`src/rtl/mem_stage.sv`:
```
// MEM stage of the cotm32 pipeline: issues one valid/ready data-bus transaction
// per load/store, stalls upstream while it is outstanding, and aligns load data.
module mem_stage #(
  parameter int unsigned XLEN     = 32,
  parameter int unsigned MAX_WAIT = 255
) (
  input  logic            i_clk,
  input  logic            i_rst,
  input  logic            i_valid,
  input  logic            i_flush,
  input  logic            i_mem_read,
  input  logic            i_mem_write,
  input  logic [2:0]      i_funct3,
  input  logic [XLEN-1:0] i_addr,
  input  logic [XLEN-1:0] i_wdata,
  output logic            o_req_valid,
  input  logic            i_req_ready,
  output logic            o_req_we,
  output logic [XLEN-1:0] o_req_addr,
  output logic [3:0]      o_req_be,
  output logic [XLEN-1:0] o_req_wdata,
  input  logic            i_rsp_valid,
  input  logic [XLEN-1:0] i_rsp_rdata,
  input  logic            i_rsp_err,
  output logic            o_stall,
  output logic            o_valid,
  output logic [XLEN-1:0] o_load_data,
  output logic            o_misaligned,
  output logic            o_bus_err
);

  localparam int unsigned CNT_W = 8;

  typedef enum logic [1:0] {IDLE, REQ, WAIT, DONE} state_t;

  state_t           state;
  logic [CNT_W-1:0] wait_cnt;
  logic [2:0]       funct3_q;
  logic [1:0]       off_q;
  logic             discard_q;
  logic             err_q;
  logic [XLEN-1:0]  data_q;

  logic             mem;
  logic             is_byte;
  logic             is_half;
  logic             misaligned;
  logic             start;
  logic [3:0]       be;
  logic [XLEN-1:0]  wdata_lane;
  logic [XLEN-1:0]  rsp_shift;
  logic [XLEN-1:0]  rsp_ext;

  // Request decode; reserved funct3 encodings fall through to word access.
  always_comb begin
    mem        = i_valid & (i_mem_read | i_mem_write);
    is_byte    = (i_funct3[1:0] == 2'b00);
    is_half    = (i_funct3[1:0] == 2'b01);
    misaligned = is_half ? i_addr[0] : (!is_byte && (i_addr[1:0] != 2'b00));
    start      = mem & !misaligned & !i_flush;
    if (is_byte) begin
      be         = 4'b0001 << i_addr[1:0];
      wdata_lane = {4{i_wdata[7:0]}};
    end else if (is_half) begin
      be         = i_addr[1] ? 4'b1100 : 4'b0011;
      wdata_lane = {2{i_wdata[15:0]}};
    end else begin
      be         = 4'b1111;
      wdata_lane = i_wdata;
    end
  end

  // Load alignment and sign/zero extension of the returned word.
  always_comb begin
    rsp_shift = i_rsp_rdata >> {off_q, 3'b000};
    case (funct3_q[1:0])
      2'b00:   rsp_ext = {{24{rsp_shift[7] & ~funct3_q[2]}}, rsp_shift[7:0]};
      2'b01:   rsp_ext = {{16{rsp_shift[15] & ~funct3_q[2]}}, rsp_shift[15:0]};
      default: rsp_ext = rsp_shift;
    endcase
  end

  always_ff @(posedge i_clk) begin
    if (i_rst) begin
      state       <= IDLE;
      o_req_valid <= 1'b0;
      o_req_we    <= 1'b0;
      o_req_addr  <= '0;
      o_req_be    <= '0;
      o_req_wdata <= '0;
      funct3_q    <= '0;
      off_q       <= '0;
      wait_cnt    <= '0;
      discard_q   <= 1'b0;
      err_q       <= 1'b0;
      data_q      <= '0;
    end else begin
      case (state)
        IDLE: begin
          if (start) begin
            state       <= REQ;
            o_req_valid <= 1'b1;
            o_req_we    <= i_mem_write;
            o_req_addr  <= {i_addr[XLEN-1:2], 2'b00};
            o_req_be    <= be;
            o_req_wdata <= wdata_lane;
            funct3_q    <= i_funct3;
            off_q       <= i_addr[1:0];
            discard_q   <= 1'b0;
            err_q       <= 1'b0;
            data_q      <= '0;
          end
        end
        REQ: begin
          if (i_req_ready) begin
            state       <= WAIT;
            o_req_valid <= 1'b0;
            wait_cnt    <= '0;
            discard_q   <= i_flush;
          end else if (i_flush) begin
            state       <= IDLE;
            o_req_valid <= 1'b0;
          end
        end
        WAIT: begin
          // The bus cannot cancel, so a flush only marks the result for discard.
          if (i_flush) discard_q <= 1'b1;
          if (i_rsp_valid) begin
            state  <= DONE;
            err_q  <= i_rsp_err;
            data_q <= (o_req_we | i_rsp_err) ? '0 : rsp_ext;
          end else if (wait_cnt == CNT_W'(MAX_WAIT - 1)) begin
            state <= DONE;
            err_q <= 1'b1;
          end else begin
            wait_cnt <= wait_cnt + 8'd1;
          end
        end
        DONE:    state <= IDLE;
        default: state <= IDLE;
      endcase
    end
  end

  // Stall/result outputs; IDLE decisions are made on the live EX/MEM entry.
  always_comb begin
    o_stall      = 1'b0;
    o_valid      = 1'b0;
    o_misaligned = 1'b0;
    o_load_data  = '0;
    o_bus_err    = 1'b0;
    case (state)
      IDLE: begin
        o_stall      = start;
        o_valid      = i_valid & !i_flush & !start;
        o_misaligned = mem & misaligned & !i_flush;
      end
      REQ, WAIT: o_stall = 1'b1;
      DONE: begin
        if (!discard_q && !i_flush) begin
          o_valid     = 1'b1;
          o_load_data = data_q;
          o_bus_err   = err_q;
        end
      end
      default: o_stall = 1'b0;
    endcase
  end

endmodule

```
`config.mk`:
```
export PLATFORM = ihp-sg13g2
export DESIGN_NAME = mem_stage
export DESIGN_NICKNAME = d
export VERILOG_FILES = /design/src/rtl/mem_stage.sv
export SDC_FILE = /design/constraint.sdc
export NUM_CORES = 1
export LEC_CHECK = 0
export ABC_AREA = 1
export BUFFER_PORTS_ARGS = -buffer_cell sg13g2_buf_2
export CAP_MARGIN = 10
export CORE_MARGIN = 17
export CORE_UTILIZATION = 45
export CTS_CLUSTER_DIAMETER = 50
export CTS_CLUSTER_SIZE = 5
export DETAILED_ROUTE_END_ITERATION = 8
export PLACE_DENSITY = 0.74
export SYNTH_ARGS = -nofsm -noshare
export SYNTH_HDL_FRONTEND = slang
export SYNTH_SLANG_ARGS = --single-unit
```
`constraint.sdc`:
```
create_clock -name i_clk -period 1.81 [get_ports i_clk]
set_input_delay 0.543 -clock i_clk [delete_from_list [all_inputs] [get_ports i_clk]]
set_output_delay 0.543 -clock i_clk [all_outputs]
set_load 0.05 [all_outputs]
```
Yosys cells after proc, flatten, opt, wreduce, memory -nomap -nowiden
Cells that the tools add are included.
- add/sub/neg operators: 1
- eq/ne operators: 14
- shift operators: 2
- muxes and demuxes: 40
- bitwise gates (word level): 12
- reduce and logical (&&, ||, !) cells: 23
- operators by type and width (cell ; count):
    $mux W32 ; 7
    $pmux W32 S2 ; 2
    $shr A32 B5 Y32 ; 1
    $mux W8 ; 3
    $pmux W8 S2 ; 1
    $mux W1 ; 13
    $mux W4 ; 3
    $ne A2 B2 Y1 const B ; 6
    $reduce_and A3 Y1 ; 4
    $mux W2 ; 5
    $and A1 B1 Y1 ; 9
    $add A8 B1 Y8 const B ; 1
    $eq A8 B8 Y1 const B ; 1
    $pmux W1 S2 ; 4
    $pmux W2 S4 ; 1
    $reduce_and A4 Y1 ; 2
    $reduce_bool A2 Y1 ; 4
    $eq A2 B1 Y1 const B ; 3
    $logic_not A2 Y1 ; 3
    $ne A3 B3 Y1 const B ; 2
    $logic_not A1 Y1 ; 5
    $eq A2 B2 Y1 const B ; 2
    $shl A1 B2 Y4 const A ; 1
    $pmux W1 S3 ; 1
    other kinds (6) ; 8
- register bits: 117
- input port bits: 108
- output and inout bits: 106
- logic and storage cells: 104

Logic depth before layout (Yosys ltp)
Gate-level depths: netlist of the first run.
- depth after elaboration: 10
- mapped depth: 13
- gate-level depth less buffers: 10

Least setup slack after synthesis of the first run
No wires, ideal clock.
- path type: input -> output
- start: in i_funct3[1]
- end: out o_stall
- arrival time: 1580 ps
- data required time: 1267 ps
- path slack: -313 ps
- cell stages on the path: 10
- path buffers: 4
- cells stage by stage: buf_8 > inv_8 > nand2_2 > buf_4 > nand2_2 > nor2b_2 > buf_8 > inv_1 > buf_1 > nand3_1
- longest elaborated chain between the ends: 8
- elaborated cells on any way between the ends: 9
- those cells by class: eq/ne (1); mux (2); bitwise (2); reduce/logical (4)
- ends and longest elaborated chain (element ; line ; text):
    from (decl) ; 13 ; input logic [2:0] i_funct3,
    $logic_not A2 Y1 ; 57 ; is_byte = (i_funct3[1:0] == 2'b00);
    $logic_not A1 Y1 ; 59 ; misaligned = is_half ? i_addr[0] : (!is_byte && (i_addr[1:0] != 2'b00));
    $logic_and A1 B1 Y1 ; 59 ;
    $mux W1 (*) ; 59 ;
    $logic_not A1 Y1 (*) ; 60 ; start = mem & !misaligned & !i_flush;
    $and A1 B1 Y1 (*) (2 in series) ; 60 ;
    $pmux W1 S2 (*) ; 152 ; case (state)
    to (decl) ; 25 ; output logic o_stall,
Every way passes the cells marked *; elsewhere a longest branch is shown, timed or not.

Final worst setup path of the first run
- start: in i_flush
- end: out o_load_data[23]
- longest elaborated chain between the ends: 4
- ends and longest elaborated chain (element ; line ; text):
    from (decl) ; 10 ; input logic i_flush,
    $logic_not A1 Y1 ; 160 ; if (!discard_q && !i_flush) begin
    $logic_and A1 B1 Y1 ; 160 ;
    $mux W32 ; 160 ;
    $mux W32 ; 152 ;
    to (decl) ; 27 ; output logic [XLEN-1:0] o_load_data,
Every way passes these cells.

==> results of run 1 <==
[path summary, 6_finish.rpt]
path / cells after the start / end / slack, ns
worst min register to register: 2 / o_req_be[3] / 0.28
worst max register to register: 10 / o_req_wdata[22] / 0.31
worst min-delay path: 2 / o_req_be[3] / 0.28
worst max-delay path: 7 / o_load_data[23] / 0.03
[state kept, by name (all words and copies together), names as in the netlist, 2 cells and up]
register / flops
state: 2
o_req_wdata: 32
off_q: 2
o_req_addr: 30
wait_cnt: 8
data_q: 32
funct3_q: 3
o_req_be: 4
[cells in the mapped netlist (all sizes together)]
master  count
nand3      28
tiehi       1
and2        1
o21ai      91
nor2b      37
buf        61
nand4       1
mux2        7
a21oi     145
nor3        4
nor2       43
a221oi      8
nand2b     17
a21o        3
inv        80
tielo       1
nand2     136
xnor2       1
dfrbpq    117
a22oi       8
[cell families (layout without fill, tap and decap cells)]
family	Yosys count	after routing	synth area share
AOI/OAI and AO/OA	255	255	0.213
xor gates and xnor gates	1	1	0.00125
buffers and inverters	141	452	0.0862
DFF	117	117	0.494
muxes	7	7	0.0110
other	2	119	0.00125
and+or+nand+nor	267	267	0.193
[routing by layer]
metal | wire, µm | track usage
Metal2 | 14700 | 0.231
Metal3 | 13000 | 0.163
Metal4 | 510 | 0
Metal5 | 0 | 0
[through the flow]
step	hold slack (ns)	cells	util	setup WS [ns]	total power, mW
floorplan	0.275	907	-	-0.129	4.25
global placement	0.277	1156	0.595	-0.0171	4.51
detailed placement	0.280	1156	0.595	-0.0844	4.52
CTS	0.288	1217	0.659	0.00228	8.21
global route	0.300	1218	0.676	-0.0257	8.44
finish	0.283	1218	0.676	0.0335	8.20
[layout make-up]
class / count / area, µm² / area share
Multi-Input combinational cell: 530 / 4970 / 0.297
Clock buffer: 49 / 1500 / 0.0898
Clock inverter: 11 / 59.9 / 0.00358
Sequential cell: 117 / 5730 / 0.342
Inverter: 80 / 466 / 0.0279
Timing Repair Buffer: 312 / 3150 / 0.188
Tie cell: 119 / 864 / 0.0516
[worst max-delay path: cells and delay by family]
family / cells / cell delay, ns
buffers and inverters: 5 / 0.48
and+or+nand+nor: 2 / 0.22
[power by group]
group / internal (mW) / total [mW] / switching [mW]
registers: 3.65 / 3.69 / 0.0443
clock network: 2.63 / 3.69 / 1.05
logic: 0.282 / 0.822 / 0.539
[what timing repair did]
item | CTS | global route
hold buffers | 0 | 0
pin swaps | 0 | 1
gates resized for setup | 4 | 58
setup buffers | 1 | 1
endpoints found under the setup margin | 4 | 31
hold endpoints to repair | 0 | 0
==> results.cfg, run 1 <==
[cells_and_area]
fillers = 1212
area_growth_pct = 44.4
antenna_cells = 0
nNetsFinal = 1317
final_cell_area_um2 = 16700
layout_commonest_cell = buf_2
drive_above_1_share = 0.301
final_cell_mix = buf_2 (190), a21oi_1 (129), dfrbpq_1 (117), tiehi (117), nand2_1 (107)

[pwr]
p_per_area_nw_per_um2 = 490
p_leak_nw = 631
peakVddDrop_uv = 9260

[job]
cap_viol_max_count = 0

[sta]
drv_fanout = 1
slew_headroom = 0.857
worst_pin_slew_ns = 0.359
timing.fmax_mhz = 563
hold_viol_final = 0
skew_ns = 0.0120
rsz0062_at_grt = yes
min_period_ns = 1.78
setup_viol = 0
drv_slew = 0
final.setup.tns_ns = 0
finalCritPeriodShare = 0.982

[routing]
routed-via-count = 6207
ant_nets = 0
first_iter_violations = 287
drc_errors = 0
wl_um = 28200
drtPass1Iterations = 4
wl_per_cell_um = 23.2
vias_per_cell = 5.10

[global_route]
antenna_found_initial = 0
grt_overflow = 0
grt_pass1_vias = 6413
grt_max_degree = 17
grt_util_all_layers = 0.0968
grt_pass1_wl_um = 42000

[worst_setup_path]
crit_start = i_flush
critical_path.max_stage_delay_ns = 0.15
slowest_stage = buf_4
critPathKind = in2out
cp.required_ns = 1.27
critPathMaxFanout = 8
timing.rr.start = state[1]
cp_common_cell = buf_8
cp-end-kind = output pin
start_kind = input port
path_cells = buf_2, inv_2, nand4_1, buf_4, buf_8, nor2b_2, buf_8
cp_data_arrival_time_ns = 1.23

[worst_hold_path]
worstHoldStart = o_req_be[3]
hold_class = reg2reg

[clock_tree]
clk_latency_ns = 0.37
root_buffer = buf_8
clk_path_buf_depth = 3
cts_sinks = 117
clk_pin_slew_ns = 0.02
tritoncts = done
cts_buffers = 49
htree_levels = 5

[die]
core_um2 = 24800
num_rows = 41
nWellTaps = 0
fp.dieArea_um2 = 37800
die_w_um = 195
fp.dieH_um = 195
ios = 214
start_util = 0.468

[synthesis]
yosys_register_bits = 117
synth_cell_type_count = 30
yosysSeqAreaShare = 0.494
syn-instance-count = 790
synth_largest_area_cell = dfrbpq_1
synth_area_leaders = dfrbpq_1 (49%), a21oi_1 (10%), o21ai_1 (7.1%)
synth_top_area_share = 0.494
synth_area_um2 = 11600
syn_area_per_cell_um2 = 14.7
ys.warnings.count = 1

[place]
dp_hpwl_um = 22600
placed_area_um2 = 14700
gp_congestion = 0.600
portBuffers = 211

[outcome]
failed_checks = fanout limit
status = complete, but fails checks
(Power assumes the default switching activity.)
==> inputs of run 2 (changes only) <==
--- a/config.mk
+++ b/config.mk
@@ -13,6 +13,7 @@
 export CTS_CLUSTER_DIAMETER = 50
 export CTS_CLUSTER_SIZE = 5
 export DETAILED_ROUTE_END_ITERATION = 8
+export HOLD_SLACK_MARGIN = 0.02
 export PLACE_DENSITY = 0.74
 export SYNTH_ARGS = -nofsm -noshare
 export SYNTH_HDL_FRONTEND = slang
==> constraint.sdc (replaced) <==
create_clock -name i_clk -period 1.81 [get_ports i_clk]
set_input_delay 0.543 -clock i_clk [delete_from_list [all_inputs] [get_ports i_clk]]
set_output_delay 0.543 -clock i_clk [all_outputs]
set_load 0.1 [all_outputs]
==> run 2 against run 1 <==
The run ends with fanout limit, setup timing unresolved; routed wire length up 3.9%; sequential cell count stayed put; critical path depth rose by 1; non-clock buffer count rose by 14; design area grew 7.9%.
==> results.cfg, run 2 (synthesis gave the netlist of run 1 again) <==
[outcome]
status = complete, but fails checks
failed_checks = fanout limit, setup timing

[global_route]
grt_max_degree = 17
antenna_found_initial = 0
grt_pass1_wl_um = 45100
grt_overflow = 0
grt_pass1_vias = 6806
grt_util_all_layers = 0.103

[place]
portBuffers = 211
placed_area_um2 = 16300
gp_congestion = 0.591
dp_cells = 1165
dp_hpwl_um = 23700

[sta]
timing.fmax_mhz = 544
drv_slew = 0
finalWorstSetupSlack_ns = -0.0286
min_period_ns = 1.84
skew_ns = 0.00506
slew_headroom = 0.868
setup_viol = 32
hold_viol_final = 0
drv_fanout = 1
rsz0062_at_grt = yes
worst_pin_slew_ns = 0.332
finalCritPeriodShare = 1.02

[clock_tree]
htree_levels = 5
root_buffer = buf_8
cts_sinks = 117
cts_buffers = 49
clk_latency_ns = 0.36
holdBufCountCts = 0
clk_pin_slew_ns = 0.02
clk_path_buf_depth = 3
tritoncts = done

[pwr]
peakVddDrop_uv = 11600
p_leak_nw = 595
p_per_area_nw_per_um2 = 466

[job]
cap_viol_max_count = 0

[routing]
wl_um = 29300
drtPass1Iterations = 4
first_iter_violations = 347
drc_errors = 0
wl_metal2_um = 15400
routed-wl-metal3_um = 13300
wl_per_cell_um = 23.8
dr_wl_metal4_um = 556
routed-via-count = 6347
ant_nets = 0
top_layer = Metal5
vias_per_cell = 5.15

[cells_and_area]
antenna_cells = 0
nNetsFinal = 1331
reg_top3 = data_q: 32 flops, o_req_wdata: 32 flops, o_req_addr: 30 flops
drive_above_1_share = 0.310
stdcell_count = 1232
final_cell_area_um2 = 18100
fillers = 1108
area_growth_pct = 55.8
layout_commonest_cell = buf_2
final_cell_mix = buf_2 (181), a21oi_1 (129), dfrbpq_1 (117), tiehi (117), nand2_1 (105)

[worst_hold_path]
hold_class = reg2reg
worstHoldStart = o_req_be[3]

[worst_setup_path]
crit_start = i_flush
timing.rr.start = state[1]
cp_data_arrival_time_ns = 1.30
start_kind = input port
cp-end-kind = output pin
cp.required_ns = 1.27
critPathKind = in2out
critPathMaxFanout = 8

[die]
fp.dieArea_um2 = 37800
nWellTaps = 0
die_w_um = 195
num_rows = 41
fp.dieH_um = 195
ios = 214
core_um2 = 24800
start_util = 0.468
run 2: cell types whose count changed in the layout (fill, tap and decap cells not counted):
cell / change
buf_1: +5
buf_2: -9
nor2b_1: -3
inv_2: -1
buf_16: +40
buf_4: -4
nor2b_2: +3
buf_8: -18
inv_8: +1
nand2_2: +2
nand2_1: -2
nor2_1: -1
nor2_2: +1
run 2: path summary, 6_finish.rpt:
kind	to	slack, ns	depth (start not counted)
setup reg to reg	o_req_wdata[8]	0.19	11
hold reg to reg	o_req_be[3]	0.28	2
setup / recovery	o_load_data[6]	-0.03	8
hold / removal	o_req_be[3]	0.28	2
run 2: per-stage QoR:
| step | utilization | TNS [ns] | hold WS (ns) | power (mW) | setup slack, ns |
|---|---|---|---|---|---|
| 2_1_floorplan | - | -1.52 | 0.275 | 4.42 | -0.427 |
| 3_3_place_gp | 0.657 | -3.21 | 0.276 | 4.73 | -0.0895 |
| 3_5_place_dp | 0.657 | -5.04 | 0.280 | 4.75 | -0.138 |
| 4_1_cts | 0.727 | -1.03 | 0.288 | 8.43 | -0.0435 |
| 5_1_grt | 0.729 | -2.65 | 0.304 | 8.66 | -0.107 |
| 6_report | 0.729 | -0.467 | 0.283 | 8.41 | -0.0286 |
run 2: per-layer routing:
| metal | track usage | vias up |
|---|---|---|
| Metal5 | 0 | - |
| Metal3 | 0.167 | 99 |
| Metal4 | 0.000232 | 2 |
| Metal1 | - | 3449 |
| Metal2 | 0.254 | 2797 |
run 2: area by class of cell:
type / count / area, µm² / area share
tie: 119 / 864 / 0.0478
sequential: 117 / 5730 / 0.317
clock inverter: 11 / 59.9 / 0.00331
inverter: 80 / 477 / 0.0264
clock buffer: 49 / 1500 / 0.0833
multi-input combinational: 530 / 4990 / 0.276
timing repair buffer: 326 / 4430 / 0.246
run 2: report_power, final:
group | switching [mW] | internal, mW
registers | 0.0444 | 3.65
clock network | 1.03 | 2.63
logic | 0.731 | 0.326
run 2: worst max-delay path, stage by stage:
cell and delay [ns]:
buf_16 0.06, inv_8 0.02, buf_8 0.06, nand4_1 0.15, buf_8 0.15, buf_16 0.09
nor2b_2 0.10, buf_16 0.12
run 2: repair_timing:
item | 4_1_cts | 5_1_grt
gates cloned | 0 | 0
setup endpoints to repair | 32 | 34
pin swaps | 2 | 2
setup buffers | 5 | 2
gates resized for setup | 14 | 4
==> inputs of run 3 (changes only) <==
--- a/config.mk
+++ b/config.mk
@@ -8,6 +8,7 @@
 export ABC_AREA = 1
 export BUFFER_PORTS_ARGS = -buffer_cell sg13g2_buf_2
 export CAP_MARGIN = 10
+export CORE_ASPECT_RATIO = 0.5
 export CORE_MARGIN = 17
 export CORE_UTILIZATION = 45
 export CTS_CLUSTER_DIAMETER = 50
==> run 3 against run 2 <==
The flow finishes with violations (fanout limit); worst setup slack gained 0.061 ns; global-route usage shrank 0.25 points; first-iteration DRC count grew 29%; core utilization shrank 1.0 points; cell count shrank 0.57%; non-clock buffer count shrank 7; fmax grew 3.5%; clock skew grew 0.0012 ns; sequential share of layout area grew 0.38 points; via count grew 3.5%; die area grew 1.8%; critical path depth shrank 1.
==> results.cfg, run 3 (synthesis gave the netlist of run 1 again) <==
[die]
ios = 214
fp.dieArea_um2 = 38500
core_um2 = 24800
start_util = 0.467
die_w_um = 261
num_rows = 29
nWellTaps = 0
fp.dieH_um = 148

[sta]
rsz0062_at_grt = yes
hold_viol_final = 0
drv_fanout = 1
worst_pin_slew_ns = 0.298
min_period_ns = 1.78
finalWorstSetupSlack_ns = 0.0327
final.setup.tns_ns = 0
timing.fmax_mhz = 563
skew_ns = 0.00622
setup_viol = 0
slew_headroom = 0.881
finalCritPeriodShare = 0.982
whs_ns = 0.292
drv_slew = 0

[worst_setup_path]
r2r-end = data_q[3]
cp_common_cell = buf_8
slowest_stage = buf_16
cp_data_arrival_time_ns = 1.23
worst-path-buf-inv = 5
timing.rr.start = state[1]
critPathTopFamily = buffers and inverters
r2r_cells = 9
cp.required_ns = 1.27
r2r_setup_slack_ns = 0.41
critPathKind = in2out
start_kind = input port
critPathMaxFanout = 8
path_cells = buf_8, inv_4, nand4_1, buf_8, buf_2, o21ai_1, buf_16
cp-end-kind = output pin
critical_path.max_stage_delay_ns = 0.15

[routing]
routed-via-count = 6572
drc_errors = 0
vias_per_cell = 5.36
ant_nets = 0
first_iter_violations = 447
drtPass1Iterations = 4
wl_per_cell_um = 24.0
wl_um = 29500
routed-wl-metal3_um = 10400
dr_wl_metal4_um = 1230
wl_metal2_um = 17800

[worst_hold_path]
hold_end = o_req_be[2]
hold_class = reg2reg
worstHoldStart = o_req_be[2]
hold_depth = 2

[place]
dp_cells = 1163
gp_congestion = 0.525
placed_area_um2 = 16100
portBuffers = 211
dp_hpwl_um = 23500
place_ws_ns = -0.0517

[clock_tree]
clk_pin_slew_ns = 0.02
clk_latency_ns = 0.36
htree_levels = 5
root_buffer = buf_8
cts_sinks = 117
cts_buffers = 49
tritoncts = done
clk_path_buf_depth = 3

[global_route]
grt_overflow = 0
grt_util_all_layers = 0.100
antenna_found_initial = 0
grt_pass1_wl_um = 45800
grt_pass1_vias = 6599
grt_max_degree = 17

[cells_and_area]
reg_top3 = data_q: 32 flops, o_req_wdata: 32 flops, o_req_addr: 30 flops
area_growth_pct = 54.0
drive_above_1_share = 0.313
nNetsFinal = 1324
final_cell_area_um2 = 17900
stdcell_count = 1225
antenna_cells = 0
layout_commonest_cell = buf_2
final_cell_mix = buf_2 (181), a21oi_1 (129), tiehi (117), dfrbpq_1 (115), nand2_1 (104)
fillers = 1141

[pwr]
peakVddDrop_uv = 7510
p_per_area_nw_per_um2 = 471
p_leak_nw = 601

[job]
cap_viol_max_count = 0

[outcome]
status = complete, but fails checks
failed_checks = fanout limit
==> run 3: changes by cell type in the layout (fill, tap and decap cells not counted), moves of 2 or more <==
| cell | before | now |
|---|---|---|
| buf_1 | 89 | 85 |
| buf_16 | 56 | 52 |
| buf_4 | 5 | 7 |
| dfrbpq_1 | 117 | 115 |
| dfrbpq_2 | 0 | 2 |
| inv_1 | 86 | 84 |
| inv_2 | 2 | 4 |
==> run 3: per-stage QoR <==
| stage | util | total power, mW |
|---|---|---|
| final | 0.719 | 8.41 |
| after global routing | 0.719 | 8.68 |
| after CTS | 0.713 | 8.43 |
| after detailed placement | 0.649 | 4.75 |
| after global placement | 0.649 | 4.73 |
| after floorplan | - | 4.42 |
==> run 3: tightest hold or removal path: cells and delay by family (launching register included) <==
kind / cells / cell delay, ns
DFF: 1 / 0.17
buffers and inverters: 1 / 0.03
AOI/OAI and AO/OA: 1 / 0.05
==> run 3: where the power goes <==
part           switching [mW]  internal (mW)  total (mW)
Sequential             0.0445           3.65        3.70
Combinational           0.730          0.317        1.05
Clock                    1.04           2.63        3.67
Total                    1.81           6.60        8.41
==> run 3: what timing repair did <==
item,in CTS,in global routing
gates resized for setup,5,22
pin swaps,2,3
hold buffers,0,0
cloned,0,0
setup endpoints to repair,5,18
setup buffers,0,2
==> run 3: worst max path at each step <==
stage | from | to | cells after the start
after floorplan | i_funct3[1] | o_stall | 10
final | i_flush | o_valid | 7
after global placement | i_funct3[1] | o_stall | 8
after CTS | i_flush | o_load_data[11] | 7
after global routing | i_addr[1] | o_stall | 8
after detailed placement | i_flush | data_q[22] | 12
==> run 3: area by class of cell <==
class                      count  area (µm²)  area share
tie                          119         864      0.0484
multi-input combinational    530        5000       0.280
timing repair buffer         319        4230       0.237
inverter                      80         474      0.0265
clock buffer                  49        1500      0.0842
clock inverter                11        59.9     0.00335
sequential                   117        5740       0.321
==> run 3: layer usage <==
| metal | track usage | part of all wire | vias to the layer above |
|---|---|---|---|
| Metal1 | - | - | 3439 |
| Metal2 | 0.292 | 0.60 | 2926 |
| Metal3 | 0.130 | 0.35 | 207 |
| Metal4 | 0.000115 | 0.042 | 0 |
| Metal5 | 0 | 0 | - |
